--- src/rtl/bcd_calc_core.sv ---
// Four-function-less BCD calculator core: keypad digit entry, digit-serial BCD add/subtract ALU,
// and a multiplexed active-low seven-segment display driver.
module bcd_calc_core #(
  parameter int NDIG    = 4,
  parameter int REFRESH = 50000
) (
  input  logic            clk,
  input  logic            rst,
  input  logic            push,
  input  logic [3:0]      entrada,
  input  logic            guardar,
  input  logic            suma,
  input  logic            modo,
  output logic [6:0]      seg,
  output logic [NDIG-1:0] an,
  output logic            busy,
  output logic            ovf,
  output logic            neg
);

  localparam int W  = 4 * NDIG;
  localparam int PW = $clog2(NDIG);
  localparam int CW = $clog2(NDIG + 1);
  localparam int RW = $clog2(REFRESH);

  localparam logic [CW-1:0] CNT_FULL = CW'(NDIG);
  localparam logic [PW-1:0] POS_LAST = PW'(NDIG - 1);
  localparam logic [RW-1:0] RF_LAST  = RW'(REFRESH - 1);

  typedef enum logic [1:0] {S_A, S_B, S_CALC, S_RES} state_t;

  state_t        state_q, state_d;
  logic [W-1:0]  a_q, a_d;
  logic [W-1:0]  b_q, b_d;
  logic [W-1:0]  cur_q, cur_d;
  logic [W-1:0]  res_q, res_d;
  logic [CW-1:0] cnt_q, cnt_d;
  logic [PW-1:0] pos_q, pos_d;
  logic          pass_q, pass_d;
  logic          carry_q, carry_d;
  logic          cmp_q, cmp_d;
  logic          modo_q, modo_d;
  logic          ovf_q, ovf_d;
  logic          neg_q, neg_d;
  logic [RW-1:0] rfsh_q;
  logic [PW-1:0] idx_q;

  // One BCD digit add with decimal adjust; returns {carry, digit}.
  function automatic logic [4:0] bcd_add(input logic [3:0] x, input logic [3:0] y,
                                         input logic ci);
    logic [4:0] s;
    s = {1'b0, x} + {1'b0, y} + {4'd0, ci};
    if (s > 5'd9) return {1'b1, 4'(s + 5'd6)};
    return {1'b0, s[3:0]};
  endfunction

  function automatic logic [3:0] nines(input logic [3:0] d);
    return 4'd9 - d;
  endfunction

  function automatic logic [6:0] seg7(input logic [3:0] d);
    case (d)
      4'd0:    return 7'b1000000;
      4'd1:    return 7'b1111001;
      4'd2:    return 7'b0100100;
      4'd3:    return 7'b0110000;
      4'd4:    return 7'b0011001;
      4'd5:    return 7'b0010010;
      4'd6:    return 7'b0000010;
      4'd7:    return 7'b1111000;
      4'd8:    return 7'b0000000;
      4'd9:    return 7'b0010000;
      default: return 7'b1111111;
    endcase
  endfunction

  logic ev_suma, ev_guar, ev_push, dig_ok;
  assign ev_suma = suma;
  assign ev_guar = guardar & ~suma;
  assign ev_push = push & ~suma & ~guardar;
  assign dig_ok  = (entrada <= 4'd9);

  logic [3:0]   ad, bd, rd, xo, yo, sd;
  logic         cout;
  logic [W-1:0] res_w;

  // Pass 1 adds A to B (or to B's nine's complement plus the preset carry);
  // pass 2 either ten's-complements res or copies it through.
  always_comb begin
    ad = 4'd0;
    bd = 4'd0;
    rd = 4'd0;
    for (int k = 0; k < NDIG; k++) begin
      if (pos_q == PW'(k)) begin
        ad = a_q[4*k +: 4];
        bd = b_q[4*k +: 4];
        rd = res_q[4*k +: 4];
      end
    end
    if (!pass_q) begin
      xo = ad;
      yo = modo_q ? nines(bd) : bd;
    end else begin
      xo = cmp_q ? 4'd0 : rd;
      yo = cmp_q ? nines(rd) : 4'd0;
    end
    {cout, sd} = bcd_add(xo, yo, carry_q);
    res_w = res_q;
    for (int k = 0; k < NDIG; k++) begin
      if (pos_q == PW'(k)) res_w[4*k +: 4] = sd;
    end
  end

  always_comb begin
    state_d = state_q;
    a_d     = a_q;
    b_d     = b_q;
    cur_d   = cur_q;
    res_d   = res_q;
    cnt_d   = cnt_q;
    pos_d   = pos_q;
    pass_d  = pass_q;
    carry_d = carry_q;
    cmp_d   = cmp_q;
    modo_d  = modo_q;
    ovf_d   = ovf_q;
    neg_d   = neg_q;
    case (state_q)
      S_A: begin
        if (ev_guar) begin
          a_d     = cur_q;
          cur_d   = '0;
          cnt_d   = '0;
          ovf_d   = 1'b0;
          neg_d   = 1'b0;
          state_d = S_B;
        end else if (ev_push && dig_ok && (cnt_q < CNT_FULL)) begin
          cur_d = {cur_q[W-5:0], entrada};
          cnt_d = cnt_q + 1'b1;
        end
      end
      S_B: begin
        if (ev_suma) begin
          modo_d  = modo;
          b_d     = cur_q;
          pos_d   = '0;
          pass_d  = 1'b0;
          carry_d = modo;
          state_d = S_CALC;
        end else if (ev_push && dig_ok && (cnt_q < CNT_FULL)) begin
          cur_d = {cur_q[W-5:0], entrada};
          cnt_d = cnt_q + 1'b1;
        end
      end
      S_CALC: begin
        res_d   = res_w;
        carry_d = cout;
        if (pos_q == POS_LAST) begin
          pos_d = '0;
          if (modo_q && !pass_q) begin
            pass_d  = 1'b1;
            cmp_d   = ~cout;
            carry_d = ~cout;
          end else begin
            ovf_d   = modo_q ? 1'b0 : cout;
            neg_d   = modo_q ? cmp_q : 1'b0;
            state_d = S_RES;
          end
        end else begin
          pos_d = pos_q + 1'b1;
        end
      end
      S_RES: begin
        if (ev_guar) begin
          a_d     = res_q;
          cur_d   = '0;
          cnt_d   = '0;
          ovf_d   = 1'b0;
          neg_d   = 1'b0;
          state_d = S_B;
        end else if (ev_push && dig_ok) begin
          cur_d   = {{(W-4){1'b0}}, entrada};
          cnt_d   = CW'(1);
          a_d     = '0;
          ovf_d   = 1'b0;
          neg_d   = 1'b0;
          state_d = S_A;
        end
      end
      default: state_d = S_A;
    endcase
  end

  always_ff @(posedge clk or posedge rst) begin
    if (rst) begin
      state_q <= S_A;
      a_q     <= '0;
      b_q     <= '0;
      cur_q   <= '0;
      res_q   <= '0;
      cnt_q   <= '0;
      pos_q   <= '0;
      pass_q  <= 1'b0;
      carry_q <= 1'b0;
      cmp_q   <= 1'b0;
      modo_q  <= 1'b0;
      ovf_q   <= 1'b0;
      neg_q   <= 1'b0;
    end else begin
      state_q <= state_d;
      a_q     <= a_d;
      b_q     <= b_d;
      cur_q   <= cur_d;
      res_q   <= res_d;
      cnt_q   <= cnt_d;
      pos_q   <= pos_d;
      pass_q  <= pass_d;
      carry_q <= carry_d;
      cmp_q   <= cmp_d;
      modo_q  <= modo_d;
      ovf_q   <= ovf_d;
      neg_q   <= neg_d;
    end
  end

  // Display scan: each digit is held for REFRESH cycles, then the scan moves one digit left.
  always_ff @(posedge clk or posedge rst) begin
    if (rst) begin
      rfsh_q <= '0;
      idx_q  <= '0;
    end else if (rfsh_q == RF_LAST) begin
      rfsh_q <= '0;
      idx_q  <= (idx_q == POS_LAST) ? '0 : idx_q + 1'b1;
    end else begin
      rfsh_q <= rfsh_q + 1'b1;
    end
  end

  logic [W-1:0] disp_src;
  logic [3:0]   disp_dig;

  always_comb begin
    disp_src = (state_q == S_RES) ? res_q : cur_q;
    disp_dig = 4'd0;
    for (int k = 0; k < NDIG; k++) begin
      an[k] = (idx_q != PW'(k));
      if (idx_q == PW'(k)) disp_dig = disp_src[4*k +: 4];
    end
  end

  assign seg  = seg7(disp_dig);
  assign busy = (state_q == S_CALC);
  assign ovf  = ovf_q;
  assign neg  = neg_q;

endmodule

--- config.mk ---
export PLATFORM = ihp-sg13g2
export DESIGN_NAME = bcd_calc_core
export DESIGN_NICKNAME = d
export VERILOG_FILES = /design/src/rtl/bcd_calc_core.sv
export SDC_FILE = /design/constraint.sdc
export NUM_CORES = 1
export LEC_CHECK = 0
export BUFFER_PORTS_ARGS = -buffer_cell sg13g2_buf_2
export CORE_UTILIZATION = 60
export CTS_BUF_LIST = sg13g2_buf_8
export CTS_CLUSTER_DIAMETER = 80
export DETAILED_ROUTE_END_ITERATION = 10
export PLACE_DENSITY = 0.92
export SLEW_MARGIN = 20
export SYNTH_ARGS = -nofsm -noshare
export SYNTH_HDL_FRONTEND = slang
export SYNTH_SLANG_ARGS = --single-unit
--- constraint.sdc ---
create_clock -name clk -period 2.8 [get_ports clk]
set_input_delay 0.14 -clock clk [delete_from_list [all_inputs] [get_ports clk]]
set_output_delay 0.14 -clock clk [all_outputs]
set_load 0.02 [all_outputs]
==> flow_summary.ini, run 1 <==
[final_layout]
drive_gt1_share_pct = 7.58
fin_nets = 644
diodes = 0
final-seq-area_um2 = 4650
area_delta_synth_final_pct = 5.31
postLayoutCellArea_um2 = 10800
multiInputGateArea_um2 = 4940
n_fill_cell = 777
final_cells = 633

[sta]
finalHoldViolations = 0
tns_ps = 0
grt_setup_unrepaired = no
max_slew_margin_pct = 82.5
finalSetupViolations = 0
finalCritPeriodShare_pct = 89.3
drv_fanout = 1
max_freq_mhz = 400
final_max_slew_viol_count = 0
finClkSkew_ps = 3.88
tightest_slew_ps = 439
min_period_ps = 2500

[floorplan]
row_count = 34
fp.dieW_um = 166
chipHeight_um = 166
nWellTaps = 0
core_um2 = 16700
die_area_um2 = 27400
ioPinCount = 24
initial_core_util_pct = 61.1

[synthesis]
yosysTopAreaCell = dfrbpq_1
synth_area_leaders = dfrbpq_1, mux2_1, mux4_1, nor2_1, a22oi_1
syn_area_um2 = 10200
ys_seq_elements = 95
yosys_warnings = 1
yosysTopAreaCellShare_pct = 45.5
ys_types = 35
avgSynthCellArea_um2 = 17.4
ys_seq_area_share_pct = 45.5
syn_nets = 596
netlist_instances = 586

[clock_tree]
hold_buffers = 0
clkSlewWorstSetupHoldPaths_ps = 30
root_buffer = buf_8
cts_max_level = 4
cts_tree = done
postCtsSetupBuffers = 0
cts_resized = 0
cts.sinks = 95
clk_latency_ps = 230
cts_buffers = 17
clockBufferDepth = 2

[grt]
grt_pass1_wl_um = 31900
grt.overflow.total = 0
antenna_found_initial = 0
grt_pass1_vias = 4680
grt_max_degree = 17
grtUsageTotal_pct = 10.4

[critical_path]
slowest_delay_ps = 430
required_ps = 2920
setup.worst_path.class = reg2reg
critPathSlowestCell = a221oi_1
crit_fanout = 8
crit_family = compound AO/OA/AOI/OAI gates
rrSetupSlack_ps = 300
cp-start-kind = flip-flop
arrival_ps = 2620
crit_path_end_kind = flip-flop
critPathBufInv = 1
worstPathCellList = buf_1, mux4_1, nand2_2, o21ai_1, nand3_1, a221oi_1, nand2b_2, a22oi_1, a21oi_2, a21o_1

[power]
intPower_uw = 3870
p_comb_share_pct = 40.9
power_density_nw_per_um2 = 541
net-switching-power_uw = 1960
clockPowerShare_pct = 13.3
p_seq_share_pct = 45.8
swShare_pct = 33.6
leakagePower_uw = 0.440
vdd_drop_max_mv = 3.55

[routing]
dr.pass1.iters = 5
detail_route.wl_per_cell_um = 31.8
wl_um = 20100
ant_nets = 0
via_per_inst = 7.64
drtIter0Drc = 370
vias = 4836
drc_errors = 0

[place]
hpwl_um = 14800
dp_cells = 615
place_area_um2 = 10400
port_buffers = 23
place_congestion = 0.501

[job]
drv_cap = 0

[run_status]
violations = fanout limit
status = finished with violations

[min_path]
min_path_type = in2reg
[Yosys cell counts (all sizes together)]
master  instances
a21o           10
a21oi          33
a221oi         11
a22oi          37
and2           10
and3            4
and4            5
buf            42
dfrbpq         95
inv            38
mux2           53
mux4           16
nand2          44
nand2b         19
nand3          14
nand3b          2
nand4           3
nor2           57
nor2b           6
nor3           11
nor4           11
o21ai          29
or2             5
or4             1
xnor2          18
xor2           12
[routing by layer]
metal / wire [um] / track usage (%) / part of all wire [%] / vias to the layer above
Metal5: 84 / 0 / 0.42 / -
Metal4: 2280 / 1.89 / 11 / 14
Metal3: 7660 / 13.7 / 38 / 338
Metal2: 10100 / 27.7 / 50 / 2221
Metal1: - / - / - / 2263
[layout make-up]
cell class              instances  share of cell area (%)
repair buffers                 71                    5.19
inverters                      38                    1.92
multi-input cells             411                    45.9
clock inverters                 1                  0.0506
clock buffers                  17                    3.72
flip-flops and latches         95                    43.2
[stage by stage]
| stage | util [%] | setup WS (ps) | hold slack [ps] | power (uW) |
|---|---|---|---|---|
| 4_1_cts | 64.4 | 392 | 78.8 | 5770 |
| 5_1_grt | 64.4 | 150 | 73.8 | 6100 |
| 3_3_place_gp | 62.0 | 639 | 270 | 4800 |
| 2_1_floorplan | - | 814 | 251 | 4400 |
| 6_report | 64.4 | 300 | 95.2 | 5820 |
| 3_5_place_dp | 62.0 | 419 | 272 | 4960 |
[tightest hold or removal path, stage by stage]
cell	delay, ps
buf_2	60
a22oi_1	60
inv_1	30
[cell families (layout without fill, tap and decap cells)]
family	count (synthesis)	count (layout)	synth area share [%]
DFF	95	95	45.5
muxes	69	69	15.4
buffers and inverters	80	127	6.16
xor gates and xnor gates	30	30	4.26
AOI/OAI and AO/OA	120	120	12.3
and+or+nand+nor	192	192	16.4
[layout by cell type, fill, tap and decap left out, types with 2 or more instances in the layout]
master / n
a21o_1: 9
a21oi_1: 32
a221oi_1: 11
a22oi_1: 37
and2_1: 10
and3_1: 4
and4_1: 5
buf_1: 47
buf_2: 24
buf_8: 17
dfrbpq_1: 95
inv_1: 39
mux2_1: 53
mux4_1: 16
nand2_1: 42
nand2_2: 2
nand2b_1: 18
nand3_1: 14
nand3b_1: 2
nand4_1: 3
nor2_1: 57
nor2b_1: 6
nor3_1: 11
nor4_1: 9
nor4_2: 2
o21ai_1: 29
or2_1: 5
xnor2_1: 18
xor2_1: 12
[final timing paths]
kind | start | end | cells past startpoint
max in group asynchronous | rst | a_q[14]$_DFFE_PP0P_ | 5
worst max register to register | pos_q[0]$_DFFE_PP0P_ | ovf$_DFFE_PP0P_ | 10
worst min register to register | rfsh_q[3]$_DFF_PP0_ | rfsh_q[3]$_DFF_PP0_ | 1
worst min-delay path | entrada[2] | cur_q[2]$_DFFE_PP0P_ | 3
worst max-delay path | pos_q[0]$_DFFE_PP0P_ | ovf$_DFFE_PP0P_ | 10
min in group asynchronous | rst | rfsh_q[0]$_DFF_PP0_ | 2
[registers in the layout (all words and copies together), names as in the netlist, 2 cells and up]
| signal | flops |
|---|---|
| a_q | 16 |
| res_q | 16 |
| cur_q | 16 |
| idx_q | 2 |
| state_q | 2 |
| cnt_q | 3 |
| rfsh_q | 16 |
| pos_q | 2 |
| b_q | 16 |
[power groups by stage]
stage          combinational [uW]  clock, uW  sequential [uW]
3_5_place_dp                 2300          0             2660
3_3_place_gp                 2170          0             2640
2_1_floorplan                1880          0             2520
6_report                     2380        774             2670
4_1_cts                      2330        779             2660
5_1_grt                      2570        825             2700
No activity file was read; power rests on OpenSTA's default activity.
==> inputs of run 2 (changes only) <==
--- a/config.mk
+++ b/config.mk
@@ -5,7 +5,8 @@
 export SDC_FILE = /design/constraint.sdc
 export NUM_CORES = 1
 export LEC_CHECK = 0
-export BUFFER_PORTS_ARGS = -buffer_cell sg13g2_buf_2
+export BUFFER_PORTS_ARGS = -buffer_cell sg13g2_buf_4
+export CAP_MARGIN = 20
 export CORE_UTILIZATION = 60
 export CTS_BUF_LIST = sg13g2_buf_8
 export CTS_CLUSTER_DIAMETER = 80
==> run 2 against run 1 <==
Non-clock buffer count decreased by 1; worst hold slack worse by 3.8 ps; global-route usage down 0.12 points; register-to-register slack improved by 110 ps; critical endpoint is now res_q[9]$_DFFE_PP0P_; sequential share of layout area decreased by 0.46 points; sequential power about the same; combinational power grew 2%; flip-flop and latch count did not move; setup slack gained 110 ps; die area unchanged; highest routed layer unchanged; wire length decreased by 2.2%; the run still ends with fanout limit unresolved.
==> flow_summary.ini, run 2 (same netlist as run 1, synthesis figures left out) <==
[critical_path]
crit_fanout = 8
arrival_ps = 2500
required_ps = 2910
setup.worst_path.class = reg2reg
cp-start-kind = flip-flop
crit_path_end_kind = flip-flop

[floorplan]
chipHeight_um = 166
core_um2 = 16700
fp.dieW_um = 166
ioPinCount = 24
die_area_um2 = 27400
row_count = 34
initial_core_util_pct = 61.1
nWellTaps = 0

[clock_tree]
cts_buffers = 17
cts.sinks = 95
hold_buffers = 0
cts_resized = 0
postCtsSetupBuffers = 0
clkSlewWorstSetupHoldPaths_ps = 30
cts_tree = done
clockBufferDepth = 2
cts_max_level = 4
root_buffer = buf_8
clk_latency_ps = 230

[routing]
wl_metal2_um = 10000
detail_route.wl_per_cell_um = 31.1
wl_um = 19700
via_per_inst = 7.72
vias = 4879
ant_nets = 0
dr.pass1.iters = 5
wl_metal4_um = 1630
metal3_wirelength_um = 7990
drc_errors = 0
drtIter0Drc = 521

[final_layout]
fin_nets = 643
diodes = 0
final_cell_mix = dfrbpq_1, nor2_1, mux2_1
final_common_cell = dfrbpq_1
drive_gt1_share_pct = 7.44
area_delta_synth_final_pct = 6.44

[job]
drv_cap = 0

[power]
vdd_drop_max_mv = 5.45
leakagePower_uw = 0.446
power_density_nw_per_um2 = 540

[grt]
grtUsageTotal_pct = 10.3
antenna_found_initial = 0
grt_pass1_wl_um = 32200
grt_max_degree = 17
grt.overflow.total = 0
grt_pass1_vias = 4745

[sta]
max_slew_margin_pct = 84.1
tightest_slew_ps = 400
finalSetupViolations = 0
finalHoldViolations = 0
tns_ps = 0
max_freq_mhz = 418
finClkSkew_ps = 4.48
final_max_slew_viol_count = 0
finalCritPeriodShare_pct = 85.4
min_period_ps = 2390
finalWorstSetupSlack_ps = 408
drv_fanout = 1
grt_setup_unrepaired = no

[place]
port_buffers = 23
place_ws_ps = 530
hpwl_um = 14800
place_congestion = 0.511

[run_status]
status = finished with violations
violations = fanout limit

[min_path]
min_path_type = in2reg
## run 2: cell count changes in the layout (fill, tap and decap cells not counted)
cell and change:
buf_2 -24, buf_4 +23
## run 2: report_power, final
group          internal [uW]  total, uW  switching [uW]
logic                   1110       2430            1320
registers               2360       2660             299
clock network            443        783             339
## run 2: per-stage QoR
stage	util (%)	instance area [um^2]	hold WS (ps)	cells	power [uW]
after global routing	65.1	10900	71.9	632	6150
after CTS	65.1	10900	82.4	632	5820
final	65.1	10900	91.4	632	5870
after detailed placement	62.7	10500	276	614	5010
after global placement	62.7	10500	271	614	4870
after floorplan	-	10200	251	586	4400
## run 2: layout make-up
class / count / area (um^2)
Clock buffer: 17 / 401
Clock inverter: 1 / 5.44
Fill cell: 725 / 5840
Inverter: 38 / 207
Multi-Input combinational cell: 411 / 4940
Sequential cell: 95 / 4650
Timing Repair Buffer: 70 / 675
## run 2: path summary, 6_finish.rpt
path / from / endpoint / slack (ps) / cells after the start
min in group asynchronous: rst / cur_q[3]$_DFFE_PP0P_ / 200 / 2
worst min register to register: rfsh_q[12]$_DFF_PP0_ / rfsh_q[12]$_DFF_PP0_ / 280 / 1
worst max register to register: pos_q[1]$_DFFE_PP0P_ / res_q[9]$_DFFE_PP0P_ / 410 / 10
worst min-delay path: entrada[3] / cur_q[3]$_DFFE_PP0P_ / 90 / 3
worst max-delay path: pos_q[1]$_DFFE_PP0P_ / res_q[9]$_DFFE_PP0P_ / 410 / 10
max in group asynchronous: rst / a_q[8]$_DFFE_PP0P_ / 1800 / 5
## run 2: critical path, cell delays in order (launching register included)
cell,delay (ps)
dfrbpq_1,290
buf_1,230
buf_1,240
nand2b_1,150
a221oi_1,130
nor4_1,230
a22oi_1,250
nor4_2,310
o21ai_1,120
mux2_1,180
mux2_1,130
## run 2: layer usage
layer / vias to the layer above / track usage, % / part of all wire, %
Metal4: 12 / 0.927 / 8.3
Metal3: 289 / 14.5 / 41
Metal1: 2249 / - / -
Metal2: 2329 / 27.1 / 51
Metal5: - / 0 / 0.17
==> inputs of run 3 (changes only) <==
--- a/config.mk
+++ b/config.mk
@@ -12,6 +12,7 @@
 export CTS_CLUSTER_DIAMETER = 80
 export DETAILED_ROUTE_END_ITERATION = 10
 export PLACE_DENSITY = 0.92
+export REMOVE_ABC_BUFFERS = 1
 export SLEW_MARGIN = 20
 export SYNTH_ARGS = -nofsm -noshare
 export SYNTH_HDL_FRONTEND = slang
==> run 3 against run 2 <==
Critical endpoint is now carry_q$_DFFE_PP0P_; the run still ends with fanout limit unresolved; clock skew is essentially flat; first-iteration DRC count shrank 18%; via count shrank 3.8%; clock-buffer cell count is the same; utilization is essentially flat; final area is essentially flat; critical path type unchanged; largest power group unchanged; critical path depth is the same.
==> flow_summary.ini, run 3 (same netlist as run 1, synthesis figures left out) <==
[run_status]
status = finished with violations
violations = fanout limit

[sta]
grt_setup_unrepaired = no
final_max_slew_viol_count = 0
tightest_slew_ps = 409
tns_ps = 0
finalCritPeriodShare_pct = 85.9
max_slew_margin_pct = 83.7
finalHoldViolations = 0
finClkSkew_ps = 4.38
drv_fanout = 1
finalSetupViolations = 0
min_period_ps = 2400
max_freq_mhz = 416

[final_layout]
final_cell_mix = dfrbpq_1, nor2_1, mux2_1
area_delta_synth_final_pct = 6.51
drive_gt1_share_pct = 7.42
diodes = 0
final_common_cell = dfrbpq_1
fin_nets = 644
postLayoutCellArea_um2 = 10900

[min_path]
hold_start = entrada[0]
min_path_cells = 3
min_to = cur_q[0]$_DFFE_PP0P_
min_path_type = in2reg

[clock_tree]
cts_resized = 0
root_buffer = buf_8
clkSlewWorstSetupHoldPaths_ps = 30
cts_buffers = 17
postCtsSetupBuffers = 0
cts_tree = done
clk_latency_ps = 230
hold_buffers = 0
cts_max_level = 4
cts.sinks = 95
clockBufferDepth = 2

[place]
place_area_um2 = 10500
place_congestion = 0.528
port_buffers = 23
hpwl_um = 14700

[critical_path]
reg2reg_from = pos_q[1]$_DFFE_PP0P_
crit_top_cell = a22oi_1
regToRegEndpoint = carry_q$_DFFE_PP0P_
setup.worst_path.class = reg2reg
slowest_delay_ps = 420
crit_family = compound AO/OA/AOI/OAI gates
worstPathCellList = buf_1, mux2_1, xnor2_1, a22oi_1, nand3_1, a221oi_1, nand2b_2, a22oi_1, nor4_1, nor3_1
critPathSlowestCell = a221oi_1
rr_worst_depth = 10
crit_fanout = 8
required_ps = 2900
rrSetupSlack_ps = 400
critPathBufInv = 1
crit_path_end_kind = flip-flop
cp-start-kind = flip-flop
arrival_ps = 2500

[grt]
grtUsagemetal2_pct = 25.1
grt_pass1_vias = 4547
grt.overflow.total = 0
grt_pass1_wl_um = 30100
gr-usage-metal4_pct = 1.23
grt_max_degree = 17
grtUsageTotal_pct = 9.65
antenna_found_initial = 0
use_metal3_pct = 13.7
busiest_layer = Metal2

[power]
leakagePower_uw = 0.442
vdd_drop_max_mv = 8.60
power_density_nw_per_um2 = 534
totalPowerFinal_uw = 5810

[floorplan]
row_count = 34
initial_core_util_pct = 61.1
ioPinCount = 24
die_area_um2 = 27400
chipHeight_um = 166
fp.dieW_um = 166
core_um2 = 16700
nWellTaps = 0

[routing]
drtIter0Drc = 426
wl_metal2_um = 9470
wl_um = 18700
vias = 4694
ant_nets = 0
drc_errors = 0
dr.pass1.iters = 4
wl_metal4_um = 1680
detail_route.wl_per_cell_um = 29.6
metal3_wirelength_um = 7560
via_per_inst = 7.42

[job]
drv_cap = 0
-- run 3: cell count changes in the layout (fill, tap and decap cells not counted), sizes merged --
cell / change
buf: +1
-- run 3: how the worst max path moves through the flow --
stage / startpoint / end / slack, ps / cells past startpoint
global placement: pos_q[1]$_DFFE_PP0P_ / ovf$_DFFE_PP0P_ / 630 / 10
finish: pos_q[1]$_DFFE_PP0P_ / carry_q$_DFFE_PP0P_ / 400 / 10
floorplan: pos_q[1]$_DFFE_PP0P_ / ovf$_DFFE_PP0P_ / 590 / 9
global route: pos_q[1]$_DFFE_PP0P_ / carry_q$_DFFE_PP0P_ / 290 / 10
CTS: pos_q[1]$_DFFE_PP0P_ / carry_q$_DFFE_PP0P_ / 500 / 10
detailed placement: pos_q[1]$_DFFE_PP0P_ / ovf$_DFFE_PP0P_ / 540 / 10
-- run 3: power breakdown --
group / switching (uW) / internal (uW)
Clock: 324 / 443
Combinational: 1270 / 1110
Sequential: 299 / 2360
-- run 3: area by class of cell --
class | instances | area (um^2)
Clock buffer | 17 | 401
Clock inverter | 1 | 5.44
Fill cell | 739 | 5830
Inverter | 38 | 207
Multi-Input combinational cell | 411 | 4940
Sequential cell | 95 | 4650
Timing Repair Buffer | 71 | 682
-- run 3: per-stage QoR --
stage | worst slack, ps | hold WS (ps) | utilization, % | cells
6_report | 395 | 87.3 | 65.1 | 633
3_3_place_gp | 626 | 269 | 62.7 | 615
4_1_cts | 496 | 75.9 | 65.1 | 633
2_1_floorplan | 594 | 251 | - | 544
3_5_place_dp | 540 | 279 | 62.7 | 615
5_1_grt | 287 | 72.8 | 65.1 | 633
-- run 3: routing by layer --
metal | vias to the layer above | part of all wire, %
Metal1 | 2257 | -
Metal2 | 2177 | 51
Metal3 | 256 | 40
Metal4 | 4 | 9.0
Metal5 | - | 0.053
-- run 3: worst register-to-register path: cells and delay by family (launching register included) --
kind / cells / stage delay, ps
flops: 1 / 210
simple gates: 4 / 740
mux: 1 / 210
xor+xnor: 1 / 120
buf+inv: 1 / 200
compound gates: 3 / 810
